===== src/rtl/fp_ctrl_pkg.sv =====
// Shared encodings for the FP issue controller: opcodes, exception flag bit positions,
// the canonical quiet NaN, and the controller state enumeration.
package fp_ctrl_pkg;

  localparam logic [2:0] OP_ADD = 3'b000;
  localparam logic [2:0] OP_SUB = 3'b001;
  localparam logic [2:0] OP_MUL = 3'b010;
  localparam logic [2:0] OP_DIV = 3'b011;

  localparam int FLAG_NV = 4;
  localparam int FLAG_DZ = 3;
  localparam int FLAG_OF = 2;
  localparam int FLAG_UF = 1;
  localparam int FLAG_NX = 0;

  localparam logic [31:0] QNAN          = 32'h7FC0_0000;
  localparam logic [4:0]  FLAGS_TIMEOUT = 5'b1 << FLAG_NV;

  typedef enum logic [1:0] {
    ST_IDLE  = 2'd0,
    ST_ISSUE = 2'd1,
    ST_WAIT  = 2'd2,
    ST_WB    = 2'd3
  } state_e;

endpackage


===== src/rtl/fp_issue_ctrl.sv =====
// Single-outstanding issue controller for an FP core; writeback 2 cycles after acceptance on the
// core's same-cycle path, else core latency + 2; no request buffering, WB holds until wb_ready.
module fp_issue_ctrl
  import fp_ctrl_pkg::*;
#(
  parameter int TIMEOUT = 64,
  parameter int TAG_W   = 5
) (
  input  logic             clk,
  input  logic             rst,
  input  logic             req_valid,
  output logic             req_ready,
  input  logic [2:0]       req_op,
  input  logic [31:0]      req_a,
  input  logic [31:0]      req_b,
  input  logic [TAG_W-1:0] req_rd,
  output logic             fp_start,
  output logic [2:0]       fp_op,
  output logic [31:0]      fp_a,
  output logic [31:0]      fp_b,
  input  logic [31:0]      fp_result,
  input  logic [4:0]       fp_flags,
  input  logic             fp_valid,
  output logic             wb_valid,
  input  logic             wb_ready,
  output logic [31:0]      wb_data,
  output logic [TAG_W-1:0] wb_rd,
  output logic [4:0]       wb_flags,
  output logic             busy,
  output logic [4:0]       fflags,
  input  logic             fflags_clr,
  output logic             timeout_err
);

  localparam int CNT_W = $clog2(TIMEOUT + 1);

  state_e             state_q, state_d;
  logic [CNT_W-1:0]   cnt_q, cnt_d;
  logic [2:0]         fp_op_q, fp_op_d;
  logic [31:0]        fp_a_q, fp_a_d;
  logic [31:0]        fp_b_q, fp_b_d;
  logic [31:0]        wb_data_q, wb_data_d;
  logic [TAG_W-1:0]   wb_rd_q, wb_rd_d;
  logic [4:0]         wb_flags_q, wb_flags_d;
  logic [4:0]         fflags_q, fflags_d;
  logic               timeout_err_q, timeout_err_d;
  logic               fp_start_q, fp_start_d;
  logic               wb_valid_q, wb_valid_d;
  logic               busy_q, busy_d;
  logic               req_ready_q, req_ready_d;
  logic               wb_hs;
  logic               timeout_hit;

  always_comb begin
    state_d     = state_q;
    cnt_d       = cnt_q;
    fp_op_d     = fp_op_q;
    fp_a_d      = fp_a_q;
    fp_b_d      = fp_b_q;
    wb_data_d   = wb_data_q;
    wb_rd_d     = wb_rd_q;
    wb_flags_d  = wb_flags_q;
    timeout_hit = 1'b0;
    wb_hs       = wb_valid_q && wb_ready;

    case (state_q)
      ST_IDLE: begin
        if (req_valid && req_ready_q) begin
          fp_op_d = req_op;
          fp_a_d  = req_a;
          fp_b_d  = req_b;
          wb_rd_d = req_rd;
          state_d = ST_ISSUE;
        end
      end
      ST_ISSUE: begin
        cnt_d = '0;
        if (fp_valid) begin
          wb_data_d  = fp_result;
          wb_flags_d = fp_flags;
          state_d    = ST_WB;
        end else begin
          state_d = ST_WAIT;
        end
      end
      ST_WAIT: begin
        if (fp_valid) begin
          wb_data_d  = fp_result;
          wb_flags_d = fp_flags;
          state_d    = ST_WB;
        end else if (cnt_q == CNT_W'(TIMEOUT - 1)) begin
          // Abandon the operation; any later fp_valid lands in WB/IDLE and is dropped.
          wb_data_d   = QNAN;
          wb_flags_d  = FLAGS_TIMEOUT;
          timeout_hit = 1'b1;
          state_d     = ST_WB;
        end else begin
          cnt_d = cnt_q + CNT_W'(1);
        end
      end
      ST_WB: begin
        if (wb_ready) state_d = ST_IDLE;
      end
      default: state_d = ST_IDLE;
    endcase

    if (wb_hs && fflags_clr)  fflags_d = wb_flags_q;
    else if (wb_hs)           fflags_d = fflags_q | wb_flags_q;
    else if (fflags_clr)      fflags_d = '0;
    else                      fflags_d = fflags_q;

    if (timeout_hit)          timeout_err_d = 1'b1;
    else if (fflags_clr)      timeout_err_d = 1'b0;
    else                      timeout_err_d = timeout_err_q;

    fp_start_d  = (state_d == ST_ISSUE);
    wb_valid_d  = (state_d == ST_WB);
    busy_d      = (state_d != ST_IDLE);
    req_ready_d = (state_d == ST_IDLE);
  end

  always_ff @(posedge clk or negedge rst) begin
    if (!rst) begin
      state_q       <= ST_IDLE;
      cnt_q         <= '0;
      fp_op_q       <= '0;
      fp_a_q        <= '0;
      fp_b_q        <= '0;
      wb_data_q     <= '0;
      wb_rd_q       <= '0;
      wb_flags_q    <= '0;
      fflags_q      <= '0;
      timeout_err_q <= 1'b0;
      fp_start_q    <= 1'b0;
      wb_valid_q    <= 1'b0;
      busy_q        <= 1'b0;
      req_ready_q   <= 1'b0;
    end else begin
      state_q       <= state_d;
      cnt_q         <= cnt_d;
      fp_op_q       <= fp_op_d;
      fp_a_q        <= fp_a_d;
      fp_b_q        <= fp_b_d;
      wb_data_q     <= wb_data_d;
      wb_rd_q       <= wb_rd_d;
      wb_flags_q    <= wb_flags_d;
      fflags_q      <= fflags_d;
      timeout_err_q <= timeout_err_d;
      fp_start_q    <= fp_start_d;
      wb_valid_q    <= wb_valid_d;
      busy_q        <= busy_d;
      req_ready_q   <= req_ready_d;
    end
  end

  assign req_ready   = req_ready_q;
  assign fp_start    = fp_start_q;
  assign fp_op       = fp_op_q;
  assign fp_a        = fp_a_q;
  assign fp_b        = fp_b_q;
  assign wb_valid    = wb_valid_q;
  assign wb_data     = wb_data_q;
  assign wb_rd       = wb_rd_q;
  assign wb_flags    = wb_flags_q;
  assign busy        = busy_q;
  assign fflags      = fflags_q;
  assign timeout_err = timeout_err_q;

endmodule

===== config.mk =====
export PLATFORM = asap7
export DESIGN_NAME = fp_issue_ctrl
export DESIGN_NICKNAME = d
export VERILOG_FILES = /design/src/rtl/fp_ctrl_pkg.sv /design/src/rtl/fp_issue_ctrl.sv
export SDC_FILE = /design/constraint.sdc
export NUM_CORES = 1
export LEC_CHECK = 0
export ABC_AREA = 1
export BUFFER_PORTS_ARGS = -buffer_cell BUFx2_ASAP7_75t_R
export CAP_MARGIN = 20
export CORE_UTILIZATION = 47
export CORNER = TC
export CTS_CLUSTER_DIAMETER = 50
export DETAILED_ROUTE_END_ITERATION = 10
export GPL_ROUTABILITY_DRIVEN = 0
export PLACE_DENSITY = 0.87
export SLEW_MARGIN = 20
export SYNTH_ARGS = -nofsm -noshare
export SYNTH_HDL_FRONTEND = slang
export SYNTH_SLANG_ARGS = --single-unit

===== constraint.sdc =====
# times in ps, capacitances in fF
create_clock -name clk -period 215 [get_ports clk]
set_input_delay 43 -clock clk [delete_from_list [all_inputs] [get_ports clk]]
set_output_delay 43 -clock clk [all_outputs]
set_load 5 [all_outputs]

# Yosys cells after proc, flatten, opt, wreduce, memory -nomap -nowiden
# Index checks and enable logic that the tools add are counted.
[word_totals]
register_bits = 128
out_inout_bits = 119
[classes]
addsub = 1
eq_ne = 10
n_mux = 25
bitwise = 1
n_reduce_logical = 12
[op_table]
columns = ["operator", "count"]
rows = [
  ["$mux 32", 3],
  ["$pmux 32 s2", 1],
  ["$mux 5", 6],
  ["$mux 7", 2],
  ["$pmux 7 s2", 1],
  ["$pmux 5 s2", 1],
  ["$mux 2", 4],
  ["$pmux 2 s4", 1],
  ["$add 7x1->7 const B", 1],
  ["$eq 7x6->1 const B", 1],
  ["$eq 2x2->1 const B", 3],
  ["$mux 1", 6],
  ["$ne 2x2->1 const B", 3],
  ["$reduce_and 3->1", 2],
  ["$reduce_bool 2->1", 3],
  ["$or 5x5->5", 1],
  ["$eq 2x1->1 const B", 2],
  ["$logic_not 2->1", 2],
  ["$logic_and 1x1->1", 3],
  ["$ne 3x3->1 const B", 1],
  ["$reduce_bool 3->1", 1],
  ["$reduce_and 2->1", 1],
]

# Longest topological paths before layout
# Gate-level depths: netlist (run 1).
[logic_depth]
depth_word = 5
mapped_depth = 8
depth_no_buf = 7

# Worst setup path before layout (run 1)
# OpenSTA, ideal clock, no wires.
[synth_timing]
kind = "reg2reg"
startpoint = "register cnt_q[0]"
endpoint = "register wb_data_q[23], in the netlist wb_data[23]"
setup_ps = 23.5
arrival_time_ps = 224.5
required_ps = 191.5
setup_slack_ps = -33.1
stages_incl_launch_ff = 8
path_cell_list = "DFFASRHQNx1 NOR2x2 NAND2x2 OAI21x1 AOI21x1 BUFx6f BUFx12f AOI21x1"
[synth_between]
elab_chain_len = 3
[synth_lines]
columns = ["item", "line_no", "source"]
rows = [
  ["start: declaration", "fp_issue_ctrl.sv:38", "logic [CNT_W-1:0] cnt_q, cnt_d;"],
  ["start signal: assignment", "fp_issue_ctrl.sv:140", "cnt_q <= cnt_d;"],
  ["$eq 7x6->1", "fp_issue_ctrl.sv:91", "end else if (cnt_q == CNT_W'(TIMEOUT - 1)) begin"],
  ["$ne 3x3->1 (no line)", "--", ""],
  ["$reduce_and 3->1 (no line)", "--", ""],
  ["end signal: assignment", "fp_issue_ctrl.sv:144", "wb_data_q <= wb_data_d;"],
  ["end: declaration", "fp_issue_ctrl.sv:42", "logic [31:0] wb_data_q, wb_data_d;"],
]
# No other way between the ends.
# A chain may end at the register's enable or synchronous reset.

# Worst setup path after layout (run 1)
[layout_timing]
startpoint = "register wb_rd_q[2], in the netlist wb_rd[2]"
endpoint = "output port wb_rd[2]"
[layout_rtl]
columns = ["item", "line_no", "source"]
rows = [
  ["start: declaration", "fp_issue_ctrl.sv:43", "logic [TAG_W-1:0] wb_rd_q, wb_rd_d;"],
  ["start signal: assignment", "fp_issue_ctrl.sv:145", "wb_rd_q <= wb_rd_d;"],
  ["end: declaration", "fp_issue_ctrl.sv:27", "output logic [TAG_W-1:0] wb_rd,"],
]
# No word-level cell between the ends.

==> impl_summary.txt, run 1 <==
----------------------------------------------------
[Critical path]
  CP endpoint kind ... output port
  Levels on crit path ... 2
  Largest delay share family, worst path ... flip-flops
  Kind of start point of the critical path ... register
  Arrival time of the worst setup path ... between 200 and 250 ps
  Cell depth of the worst flop-to-flop path ... 6
  Max Fanout on Critical Path ... 2
  Start-to-end type of the worst setup path ... register to output port
  Data required time at the worst endpoint ... ~170 ps
  Worst path cell trace ... INVx1 > BUFx3
  Delay of the slowest cell on the worst path ... about 71 ps
  Slowest library cell on the worst path ... DFFASRHQNx1
  Critical path buffers and inverters ... 2

[Synthesis]
  Sequential fraction of the synthesis area ... a little under three fifths
  Cell accounting for the most synthesized area ... DFFASRHQNx1
  Synth top area share ... 56.7%
  Distinct cells, synth ... 24
  Primary FF master, synth ... DFFASRHQNx1
  Post-synth top cells ... INVx1 (147), DFFASRHQNx1 (128), AO21x1 (101), NOR2x1 (83), OA211x2 (38)
  Mean instance size in the synthesized netlist ... 0.144 um2
  Post-synthesis sequential element count ... around 130
  Most frequent cell after synthesis ... INVx1
  Post-Syn Instances ... 594
  Summed instance area of the synthesized netlist ... between 80 and 90 um2
  Synthesis Warnings ... 1
  Async set or reset register ratio after synthesis ... 100%
  Main area contributors after synthesis ... DFFASRHQNx1 (57%), AO21x1 (10%), NOR2x1 (8.5%)

[STA]
  Number of failing hold endpoints at the final stage ... 0
  Final setup vio count ... 239
  Final worst-path cycle share ... 117%
  Tightest slew margin relative to the limit ... a little over two thirds
  Final Max Slew Viols ... 0
  Worst hold slack after final layout ... 10.7 ps
  Post-Route Skew ... between 5 and 6 ps
  Transition time at the pin with the least slew margin ... about 95 ps
  Min cycle time layout ... roughly 250 ps
  Maximum clock rate ... slightly below 4000 MHz
  Setup repair after global routing missed its margin ... true
  Final critical-path setup slack ... -37.3 ps

[Placement]
  I/O Buffers ... 233
  Worst setup slack after placement ... -31.3 ps
  Sum of net half-perimeters after detailed placement ... about 1500 um

[Die]
  Total die area ... roughly 240 um2
  Number of core rows ... around 50
  Boundary Pins ... 234
  Horizontal die dimension ... between 15 and 20 um
  Std-Cell Core Area ... between 150 and 200 um2
  Height of the die ... 15.5 um
  Initial Util ... 48.1%

[GRT]
  Largest net degree at the start of global routing ... 37
  Global-route usage over all layers ... 16.1%
  Vias in the first global route ... 8434
  Total congestion overflow after global routing ... 0
  Wire length of the first global-routing pass ... between 4000 and 5000 um

[Clock network]
  Clock net sink count ... around 130
  Clock Root Buffer ... BUFx4
  Clock input transition at the sequential cells of the worst setup and hold paths ... ~16 ps
  Clk Latency, worst-skew pair ... approximately 83 ps
  Bufs on Longest Clock Path ... 2
  Count of H-tree levels built during CTS ... 4
  Clock buffers created by TritonCTS ... 17
  Clock tree from TritonCTS ... done

[Outcome]
  Failing checks ... negative setup slack
  Status ... finished with violations

[Power]
  Power per cell area ... approximately 36000 nW/um2
  Leakage Power ... 130 nW
  Design Power ... about 5.5 mW
  IR drop worst, VDD ... between 0.01 and 0.015 V

[Routing]
  Average via count per standard cell ... ~7
  Initial drt markers ... between 200 and 300
  First-pass detailed-route iteration total ... 4
  Mean routed wirelength per cell ... about 2.9 um
  Overall via count from detail_route ... 9902
  DRC Markers ... 0
  Total wire length ... just over 4000 um
  Count of antenna-violating nets left after detailed routing ... 0

[Worst hold path]
  Cells on Worst Hold Path ... 3
  Kind of path behind the tightest hold check ... input port to register

[Cells and area]
  Fraction of final layout cells sized beyond drive strength 1 ... between 50% and 60%
  Core utilization of the finished layout ... 86.0%
  Final-stage net count ... roughly 1400
  Count of inserted antenna diode cells ... 0
  Synthesis-to-finish area growth ... 78.9%

[Flow run]
  Count of max-cap constraint violations ... 0

----------------------------------------------------
[routing by layer]
metal  wire length (um)  global-route usage (%)
M2                  998                    33.0
M3                 2010                    33.8
M4                  790                    7.00
M5                  236                    5.23
M6                    2                       0
M7                    0                       0
[power breakdown]
part           total (mW)  internal, mW  switching, mW
Clock               0.724         0.398          0.326
Sequential           1.39          1.16          0.226
Combinational        3.39          1.62           1.78
Total                5.51          3.18           2.33
[layout make-up]
class	count	area (um2)
fillers	461	24.8
tie cells	128	5.60
repair buffers	590	52.7
flip-flops and latches	128	48.5
inverters	148	6.63
well taps	98	2.86
clock inverters	11	0.977
clock buffers	21	3.92
multi-input cells	284	31.9
[state kept, by name, indices dropped and copies added, names as in the netlist]
| signal | count |
|---|---|
| busy | 1 |
| cnt_q | 7 |
| fflags | 5 |
| fp_a | 32 |
| fp_b | 32 |
| fp_op | 3 |
| fp_start | 1 |
| req_ready | 1 |
| state_q | 2 |
| timeout_err | 1 |
| wb_data | 32 |
| wb_flags | 5 |
| wb_rd | 5 |
| wb_valid | 1 |
[tightest hold or removal path: cells and delay by family]
kind / cells / cell delay (ps)
AOI/OAI and AO/OA: 2 / 36
buffers and inverters: 1 / 13
[final timing paths]
path / from / endpoint / slack [ps]
worst min-delay path: fp_result[14] / wb_data[14] / 11
min in group asynchronous: rst / fp_a[8] / 19
worst max register to register: state_q[1] / fp_a[17] / -36
max in group asynchronous: rst / fp_a[18] / 147
worst max-delay path: wb_rd[2] / wb_rd[2] / -37
worst min register to register: fflags[3] / fflags[3] / 69
[timing repair]
action,in CTS,in global routing
endpoints found under the hold margin,108,0
pin swaps,5,8
setup buffers,90,44
hold buffers,161,0
gates cloned,18,1
endpoints found under the setup margin,238,239
gates resized for setup,239,48
[logic make-up after synthesis]
| group | Yosys count | share of synthesized area [%] |
|---|---|---|
| XOR/XNOR | 2 | 0.375 |
| AO/OA/AOI/OAI | 165 | 19.0 |
| AND/OR/NAND/NOR | 117 | 12.4 |
| other | 1 | 0.0511 |
| flip-flops | 128 | 56.7 |
| buffers and inverters | 181 | 11.5 |
[per-stage QoR]
| stage | TNS (ps) | std cells | area (um2) |
|---|---|---|---|
| after floorplan | -1219 | 721 | 91.3 |
| after global placement | -893 | 1062 | 112 |
| after detailed placement | -1198 | 1062 | 112 |
| after CTS | -2687 | 1363 | 146 |
| after global routing | -5857 | 1408 | 153 |
| final | -4793 | 1408 | 153 |
[placed cells by master, fill, tap and decap left out, drive strengths merged]
cell type	netlist	layout
DFFASRHQN	128	128
BUF	33	611
AO21	101	101
AND3	4	4
NAND3	2	2
NOR2	84	84
OAI21	4	4
OA211	38	38
AND2	3	3
NAND2	23	23
NOR3	1	1
OA21	1	1
INV	148	159
AOI21	15	15
AO32	6	6
TIEHI	1	128
XOR2	2	2
(Power assumes the default switching activity.)
==> run 2, diff against run 1 <==
==> constraint.sdc (replaced) <==
# times in ps, capacitances in fF
create_clock -name clk -period 215 [get_ports clk]
set_input_delay 21.5 -clock clk [delete_from_list [all_inputs] [get_ports clk]]
set_output_delay 21.5 -clock clk [all_outputs]
set_load 5 [all_outputs]
==> impl_summary.txt, run 2 (same netlist as run 1, synthesis figures left out) <==
----------------------------------------------------
[Placement]
  Sum of net half-perimeters after detailed placement ... 1510 um (-1.2%)
  I/O Buffers ... 233 (unchanged)
  Placed cells ... 1060 (-0.19%)
  Worst setup slack after placement ... -36.6 ps (-5.28 ps)
  Standard cell area after detailed placement ... 112 um2 (-0.21%)

[STA]
  Number of failing hold endpoints at the final stage ... 0 (unchanged)
  Tightest slew margin relative to the limit ... 66.9% (-3.5 points)
  Worst hold slack after final layout ... 4.80 ps (-5.88 ps)
  Post-Route Skew ... 5.70 ps (+0.504 ps)
  Maximum clock rate ... 3930 MHz (-0.96%)
  Setup repair after global routing missed its margin ... true
  Final Max Slew Viols ... 0 (unchanged)
  Transition time at the pin with the least slew margin ... 106 ps (+11.2 ps)
  Min cycle time layout ... 255 ps (+2.45 ps)
  Final worst-path cycle share ... 118% (+1.1 points)
  Final critical-path setup slack ... -39.7 ps (-2.45 ps)
  Final setup vio count ... 160 (-33%)

[Cells and area]
  Most common library cell in the layout ignoring fill and taps ... BUFx2
  Final non-filler cell total ... 1499 (+6.5%)
  Synthesis-to-finish area growth ... 86.4%
  Fraction of final layout cells sized beyond drive strength 1 ... 60.6% (+3.0 points)
  Final-stage net count ... 1503 (+6.4%)
  Area occupied by multi-input gates ... 31.8 um2 (-0.18%)
  Cell area after layout ... 159 um2 (+4.2%)
  Fillers ... 385 (-16%)
  Commonest cells after routing, fill and taps aside ... BUFx2 (411), BUFx3 (222), INVx1 (135)
  FF+latch area ... 48.5 um2 (unchanged)
  Count of inserted antenna diode cells ... 0 (unchanged)

[Worst hold path]
  Kind of path behind the tightest hold check ... input port to register
  Cells on Worst Hold Path ... 4 (+1)
  Hold path startpoint ... fp_result[5]
  Hold Path End ... wb_data[5]

[Routing]
  Mean routed wirelength per cell ... 2.75 um (-4.1%)
  Overall via count from detail_route ... 10310 (+4.1%)
  DRC Markers ... 0 (unchanged)
  Average via count per standard cell ... 6.88 (-2.2%)
  First-pass detailed-route iteration total ... 4 (unchanged)
  Initial drt markers ... 330 (+13%)
  Total wire length ... 4120 um (+2.1%)
  Count of antenna-violating nets left after detailed routing ... 0 (unchanged)

[Clock network]
  Clock buffers created by TritonCTS ... 17 (unchanged)
  Clock net sink count ... 128 (unchanged)
  Clock tree from TritonCTS ... done
  Count of H-tree levels built during CTS ... 4 (unchanged)
  Clk Latency, worst-skew pair ... 84 ps (about the same)
  Bufs on Longest Clock Path ... 2 (unchanged)
  Clock Root Buffer ... BUFx4
  Clock input transition at the sequential cells of the worst setup and hold paths ... 15 ps (about the same)

[Outcome]
  Failing checks ... negative setup slack
  Status ... finished with violations

[Critical path]
  Cell depth of the worst flop-to-flop path ... 7 (+1)
  Kind of start point of the critical path ... register
  Arrival time of the worst setup path ... 317 ps (+107 ps)
  Worst flop-to-flop path endpoint ... cnt_q[0]
  Data required time at the worst endpoint ... 277 ps (+105 ps)
  Startpoint of the worst register-to-register path ... state_q[1]
  CP endpoint kind ... register
  Max Fanout on Critical Path ... 6 (+4)
  Slack of the worst reg-to-reg path ... -40 ps (-4 ps)
  Start-to-end type of the worst setup path ... register to register

[Die]
  Initial Util ... 48.1% (unchanged)
  Horizontal die dimension ... 15.5 um (unchanged)
  Boundary Pins ... 234 (unchanged)
  Height of the die ... 15.5 um (unchanged)
  Std-Cell Core Area ... 178 um2 (unchanged)
  Total die area ... 240 um2 (unchanged)
  Number of core rows ... 49 (unchanged)

[GRT]
  Largest net degree at the start of global routing ... 46 (+24%)
  Total congestion overflow after global routing ... 0 (unchanged)
  Wire length of the first global-routing pass ... 4560 um (-5.6%)
  Global-route usage over all layers ... 15.1% (-1.0 points)
  Vias in the first global route ... 8223 (-2.5%)

[Power]
  Leakage Power ... 135 nW (+3.8%)
  Design Power ... 5.44 mW (-1.2%)
  IR drop worst, VDD ... 0.0132 V (+8.5%)
  Power per cell area ... 34100 nW/um2 (-5.2%)

[Flow run]
  Count of max-cap constraint violations ... 0 (unchanged)

----------------------------------------------------
## run 2: cell types whose count changed in the layout (fill, tap and decap cells not counted), moves of 2 or more
cell,before,now
BUFx3,270,222
BUFx4f,3,5
BUFx4,2,4
INVx3,5,3
INVx1,139,135
BUFx6f,20,18
BUFx2,276,411
INVx2,8,11
BUFx8,0,4
## run 2: stage by stage
| step | setup TNS (ps) | utilization [%] |
|---|---|---|
| 2_1_floorplan | -1219 | - |
| 3_3_place_gp | -888 | 63.0 |
| 3_5_place_dp | -1363 | 63.0 |
| 4_1_cts | -1799 | 81.3 |
| 5_1_grt | -4373 | 89.7 |
| 6_report | -3778 | 89.7 |
## run 2: worst max-delay path, cell delays in order, from the launching register on
cell         delay (ps)
DFFASRHQNx1          69
BUFx3                30
INVx3                11
NOR2x2               20
NOR2x1               22
AOI21x1              31
BUFx3                31
OAI21x1              14
## run 2: per-layer routing
metal / wire (um) / vias to the layer above / global-route usage, %
M7: 0 / - / 0
M6: 1 / 0 / 0
M5: 248 / 2 / 4.03
M4: 741 / 232 / 5.55
M3: 2060 / 1534 / 31.9
M2: 1070 / 5250 / 32.5
M1: - / 3292 / -
## run 2: worst max path at each step
stage | startpoint | to | slack, ps | cells past startpoint
after floorplan | cnt_q[0] | wb_data[14] | -31 | 6
after global routing | cnt_q[0] | req_ready | -43 | 7
after detailed placement | state_q[0] | cnt_q[1] | -37 | 6
final | state_q[1] | cnt_q[0] | -40 | 7
after global placement | state_q[0] | cnt_q[3] | -29 | 6
after CTS | state_q[1] | cnt_q[1] | -24 | 6
## run 2: layout make-up
class / instances / share of cell area, %
inverters: 148 / 4.21
flip-flops and latches: 128 / 30.4
clock buffers: 23 / 2.81
tie cells: 128 / 3.51
well taps: 98 / 1.79
multi-input cells: 284 / 19.9
clock inverters: 9 / 0.539
repair buffers: 681 / 36.8
## run 2: power by group
group / internal [mW] / switching [mW]
clock: 0.448 / 0.333
sequential: 1.16 / 0.247
combinational: 1.51 / 1.74
total: 3.12 / 2.32
## run 2: repair_timing
item                                   CTS  global route
setup buffers                           14            78
gates cloned                            18             2
hold buffers                           226            69
setup endpoints to repair              131           240
endpoints found under the hold margin  247            69
resized for setup                      185           104
pin swaps                                4            34
==> run 3, diff against run 2 <==
--- a/config.mk
+++ b/config.mk
@@ -8,12 +8,13 @@
 export ABC_AREA = 1
 export BUFFER_PORTS_ARGS = -buffer_cell BUFx2_ASAP7_75t_R
 export CAP_MARGIN = 20
-export CORE_UTILIZATION = 47
+export CORE_ASPECT_RATIO = 0.8
+export CORE_UTILIZATION = 30
 export CORNER = TC
 export CTS_CLUSTER_DIAMETER = 50
 export DETAILED_ROUTE_END_ITERATION = 10
 export GPL_ROUTABILITY_DRIVEN = 0
-export PLACE_DENSITY = 0.87
+export PLACE_DENSITY = 0.63
 export SLEW_MARGIN = 20
 export SYNTH_ARGS = -nofsm -noshare
 export SYNTH_HDL_FRONTEND = slang
==> impl_summary.txt, run 3 (same netlist as run 1, synthesis figures left out) <==
----------------------------------------------------
[STA]
  Worst hold slack after final layout ... 7.06 ps (+2.26 ps)
  Final setup vio count ... 138 (-14%)
  Tightest slew margin relative to the limit ... 69.2% (+2.3 points)
  Number of failing hold endpoints at the final stage ... 0 (unchanged)
  Final worst-path cycle share ... 110% (-8.9 points)
  Setup TNS ... -1683 ps (+2095 ps)
  Min cycle time layout ... 235 ps (-19.2 ps)
  Post-Route Skew ... 6.38 ps (+0.683 ps)
  Final Max Slew Viols ... 0 (unchanged)
  Final critical-path setup slack ... -20.5 ps (+19.2 ps)
  Setup repair after global routing missed its margin ... true
  Maximum clock rate ... 4250 MHz (+8.2%)
  Transition time at the pin with the least slew margin ... 98.7 ps (-7.20 ps)

[Power]
  Switching Share ... 40.0% (-2.6 points)
  IR drop worst, VDD ... 0.00742 V (-44%)
  Design Power ... 5.11 mW (-6.0%)
  Switching Power ... 2.05 mW (-12%)
  Power share of the combinational group ... 59.6% (about the same)
  Power per cell area ... 32200 nW/um2 (-5.7%)
  Sequential fraction of design power ... 26.7% (+0.8 points)
  Leakage Power ... 134 nW (-1.2%)
  Internal Dissipation ... 3.07 mW (-1.7%)
  Share of power burned in the clock network ... 13.7% (-0.6 points)

[Cells and area]
  Most common library cell in the layout ignoring fill and taps ... BUFx2
  Fillers ... 1178 (+210%)
  Commonest cells after routing, fill and taps aside ... BUFx2 (420), BUFx3 (221), INVx1 (134)
  Final-stage net count ... 1504 (+0.067%)
  Fraction of final layout cells sized beyond drive strength 1 ... 60.5% (about the same)
  Synthesis-to-finish area growth ... 85.7%
  Count of inserted antenna diode cells ... 0 (unchanged)

[Critical path]
  CP endpoint kind ... register
  Worst flop-to-flop path endpoint ... fp_a[26]
  Start-to-end type of the worst setup path ... register to register
  Max Fanout on Critical Path ... 8 (+2)
  Arrival time of the worst setup path ... 299 ps (-18 ps)
  Data required time at the worst endpoint ... 278 ps (about the same)
  Kind of start point of the critical path ... register
  Startpoint of the worst register-to-register path ... state_q[1]
  Slack of the worst reg-to-reg path ... -20 ps (+19 ps)
  Cell depth of the worst flop-to-flop path ... 6 (-1)

[Routing]
  DRC Markers ... 0 (unchanged)
  Mean routed wirelength per cell ... 1.88 um (-31%)
  M4 layer wire length in the routed design ... 396 um (-47%)
  First-pass detailed-route iteration total ... 3 (-1)
  Overall via count from detail_route ... 8834 (-14%)
  Average via count per standard cell ... 5.85 (-15%)
  Routed wire length on M3 ... 1350 um (-35%)
  Total wire length ... 2840 um (-31%)
  Initial drt markers ... 186 (-44%)
  DRT M2 WL ... 983 um (-7.7%)
  Count of antenna-violating nets left after detailed routing ... 0 (unchanged)

[Outcome]
  Status ... finished with violations
  Failing checks ... negative setup slack

[Clock network]
  Clock tree from TritonCTS ... done
  Clk Latency, worst-skew pair ... 85 ps (about the same)
  Count of H-tree levels built during CTS ... 4 (unchanged)
  Bufs on Longest Clock Path ... 2 (unchanged)
  Clock input transition at the sequential cells of the worst setup and hold paths ... 14 ps (-2 ps)
  Clock net sink count ... 128 (unchanged)
  Clock buffers created by TritonCTS ... 17 (unchanged)
  Clock Root Buffer ... BUFx4

[Worst hold path]
  Hold path startpoint ... fp_flags[3]
  Kind of path behind the tightest hold check ... input port to register
  Hold Path End ... wb_flags[3]
  Cells on Worst Hold Path ... 4 (unchanged)

[Placement]
  Sum of net half-perimeters after detailed placement ... 1610 um (+6.2%)
  Worst setup slack after placement ... -24.0 ps (+12.6 ps)
  I/O Buffers ... 233 (unchanged)

[GRT]
  Global-route usage over all layers ... 8.76% (-6.4 points)
  Vias in the first global route ... 7906 (-3.9%)
  Wire length of the first global-routing pass ... 4030 um (-12%)
  Total congestion overflow after global routing ... 0 (unchanged)
  Largest net degree at the start of global routing ... 45 (-2.2%)

[Die]
  Number of core rows ... 55 (+12%)
  Height of the die ... 17.1 um (+10%)
  Total die area ... 357 um2 (+49%)
  Horizontal die dimension ... 20.9 um (+35%)
  Initial Util ... 30.6% (-18 points)
  Boundary Pins ... 234 (unchanged)
  Std-Cell Core Area ... 280 um2 (+57%)

[Flow run]
  Count of max-cap constraint violations ... 0 (unchanged)

----------------------------------------------------
## run 3: cell types whose count changed in the layout (fill, tap and decap cells not counted), sizes merged
cell | before | now
BUF | 704 | 707
INV | 157 | 152
## run 3: cell type report
type | count | area, um2 | area share, %
Sequential cell | 128 | 48.5 | 30.5
Timing Repair Buffer | 682 | 58.4 | 36.8
Inverter | 148 | 6.71 | 4.22
Tie cell | 128 | 5.60 | 3.52
Clock buffer | 25 | 4.42 | 2.78
Multi-Input combinational cell | 284 | 31.7 | 20.0
Tap cell | 110 | 3.21 | 2.02
Clock inverter | 4 | 0.321 | 0.202
## run 3: through the flow
stage,instance area (um2),util (%),cells
2_1_floorplan,91.3,-,721
3_3_place_gp,113,40.4,1077
3_5_place_dp,113,40.4,1077
4_1_cts,149,53.1,1399
5_1_grt,159,56.8,1509
6_report,159,56.8,1509
## run 3: worst max path at each step
| stage | startpoint | to | slack, ps | depth (start not counted) |
|---|---|---|---|---|
| detailed placement | state_q[1] | cnt_q[1] | -24 | 6 |
| finish | state_q[1] | fp_a[26] | -20 | 6 |
| CTS | cnt_q[4] | wb_data[1] | -20 | 7 |
| global route | cnt_q[5] | wb_data[1] | -29 | 7 |
| global placement | state_q[1] | cnt_q[3] | -21 | 6 |
| floorplan | cnt_q[0] | wb_data[14] | -31 | 6 |
## run 3: routing by layer
layer | global-route usage, % | vias to the layer above | part of all wire (%)
M7 | 0 | - | 0
M6 | 0 | 0 | 0
M5 | 2.35 | 0 | 4.1
M4 | 4.13 | 138 | 14
M3 | 16.9 | 741 | 47
M2 | 19.8 | 4664 | 35
M1 | - | 3291 | -
## run 3: worst max-delay path, cell delays in order (launching register included)
cell and delay [ps]:
DFFASRHQNx1 63, AND2x2 27, AND3x4 35, BUFx12f 25, BUFx12f 26, NOR2x2 12
AO21x1 17
## run 3: power groups by stage
stage	logic [mW]	clock network (mW)	registers (mW)
after floorplan	1.52	0	1.37
after global placement	2.08	0	1.38
after detailed placement	2.09	0	1.39
after CTS	2.67	0.708	1.40
after global routing	3.15	0.729	1.38
final	3.05	0.698	1.36
## run 3: timing repair
item | in CTS | in global routing
hold buffers | 234 | 66
resized for setup | 187 | 84
pin swaps | 20 | 13
setup endpoints to repair | 175 | 238
endpoints found under the hold margin | 250 | 69
gates cloned | 15 | 0
setup buffers | 44 | 44
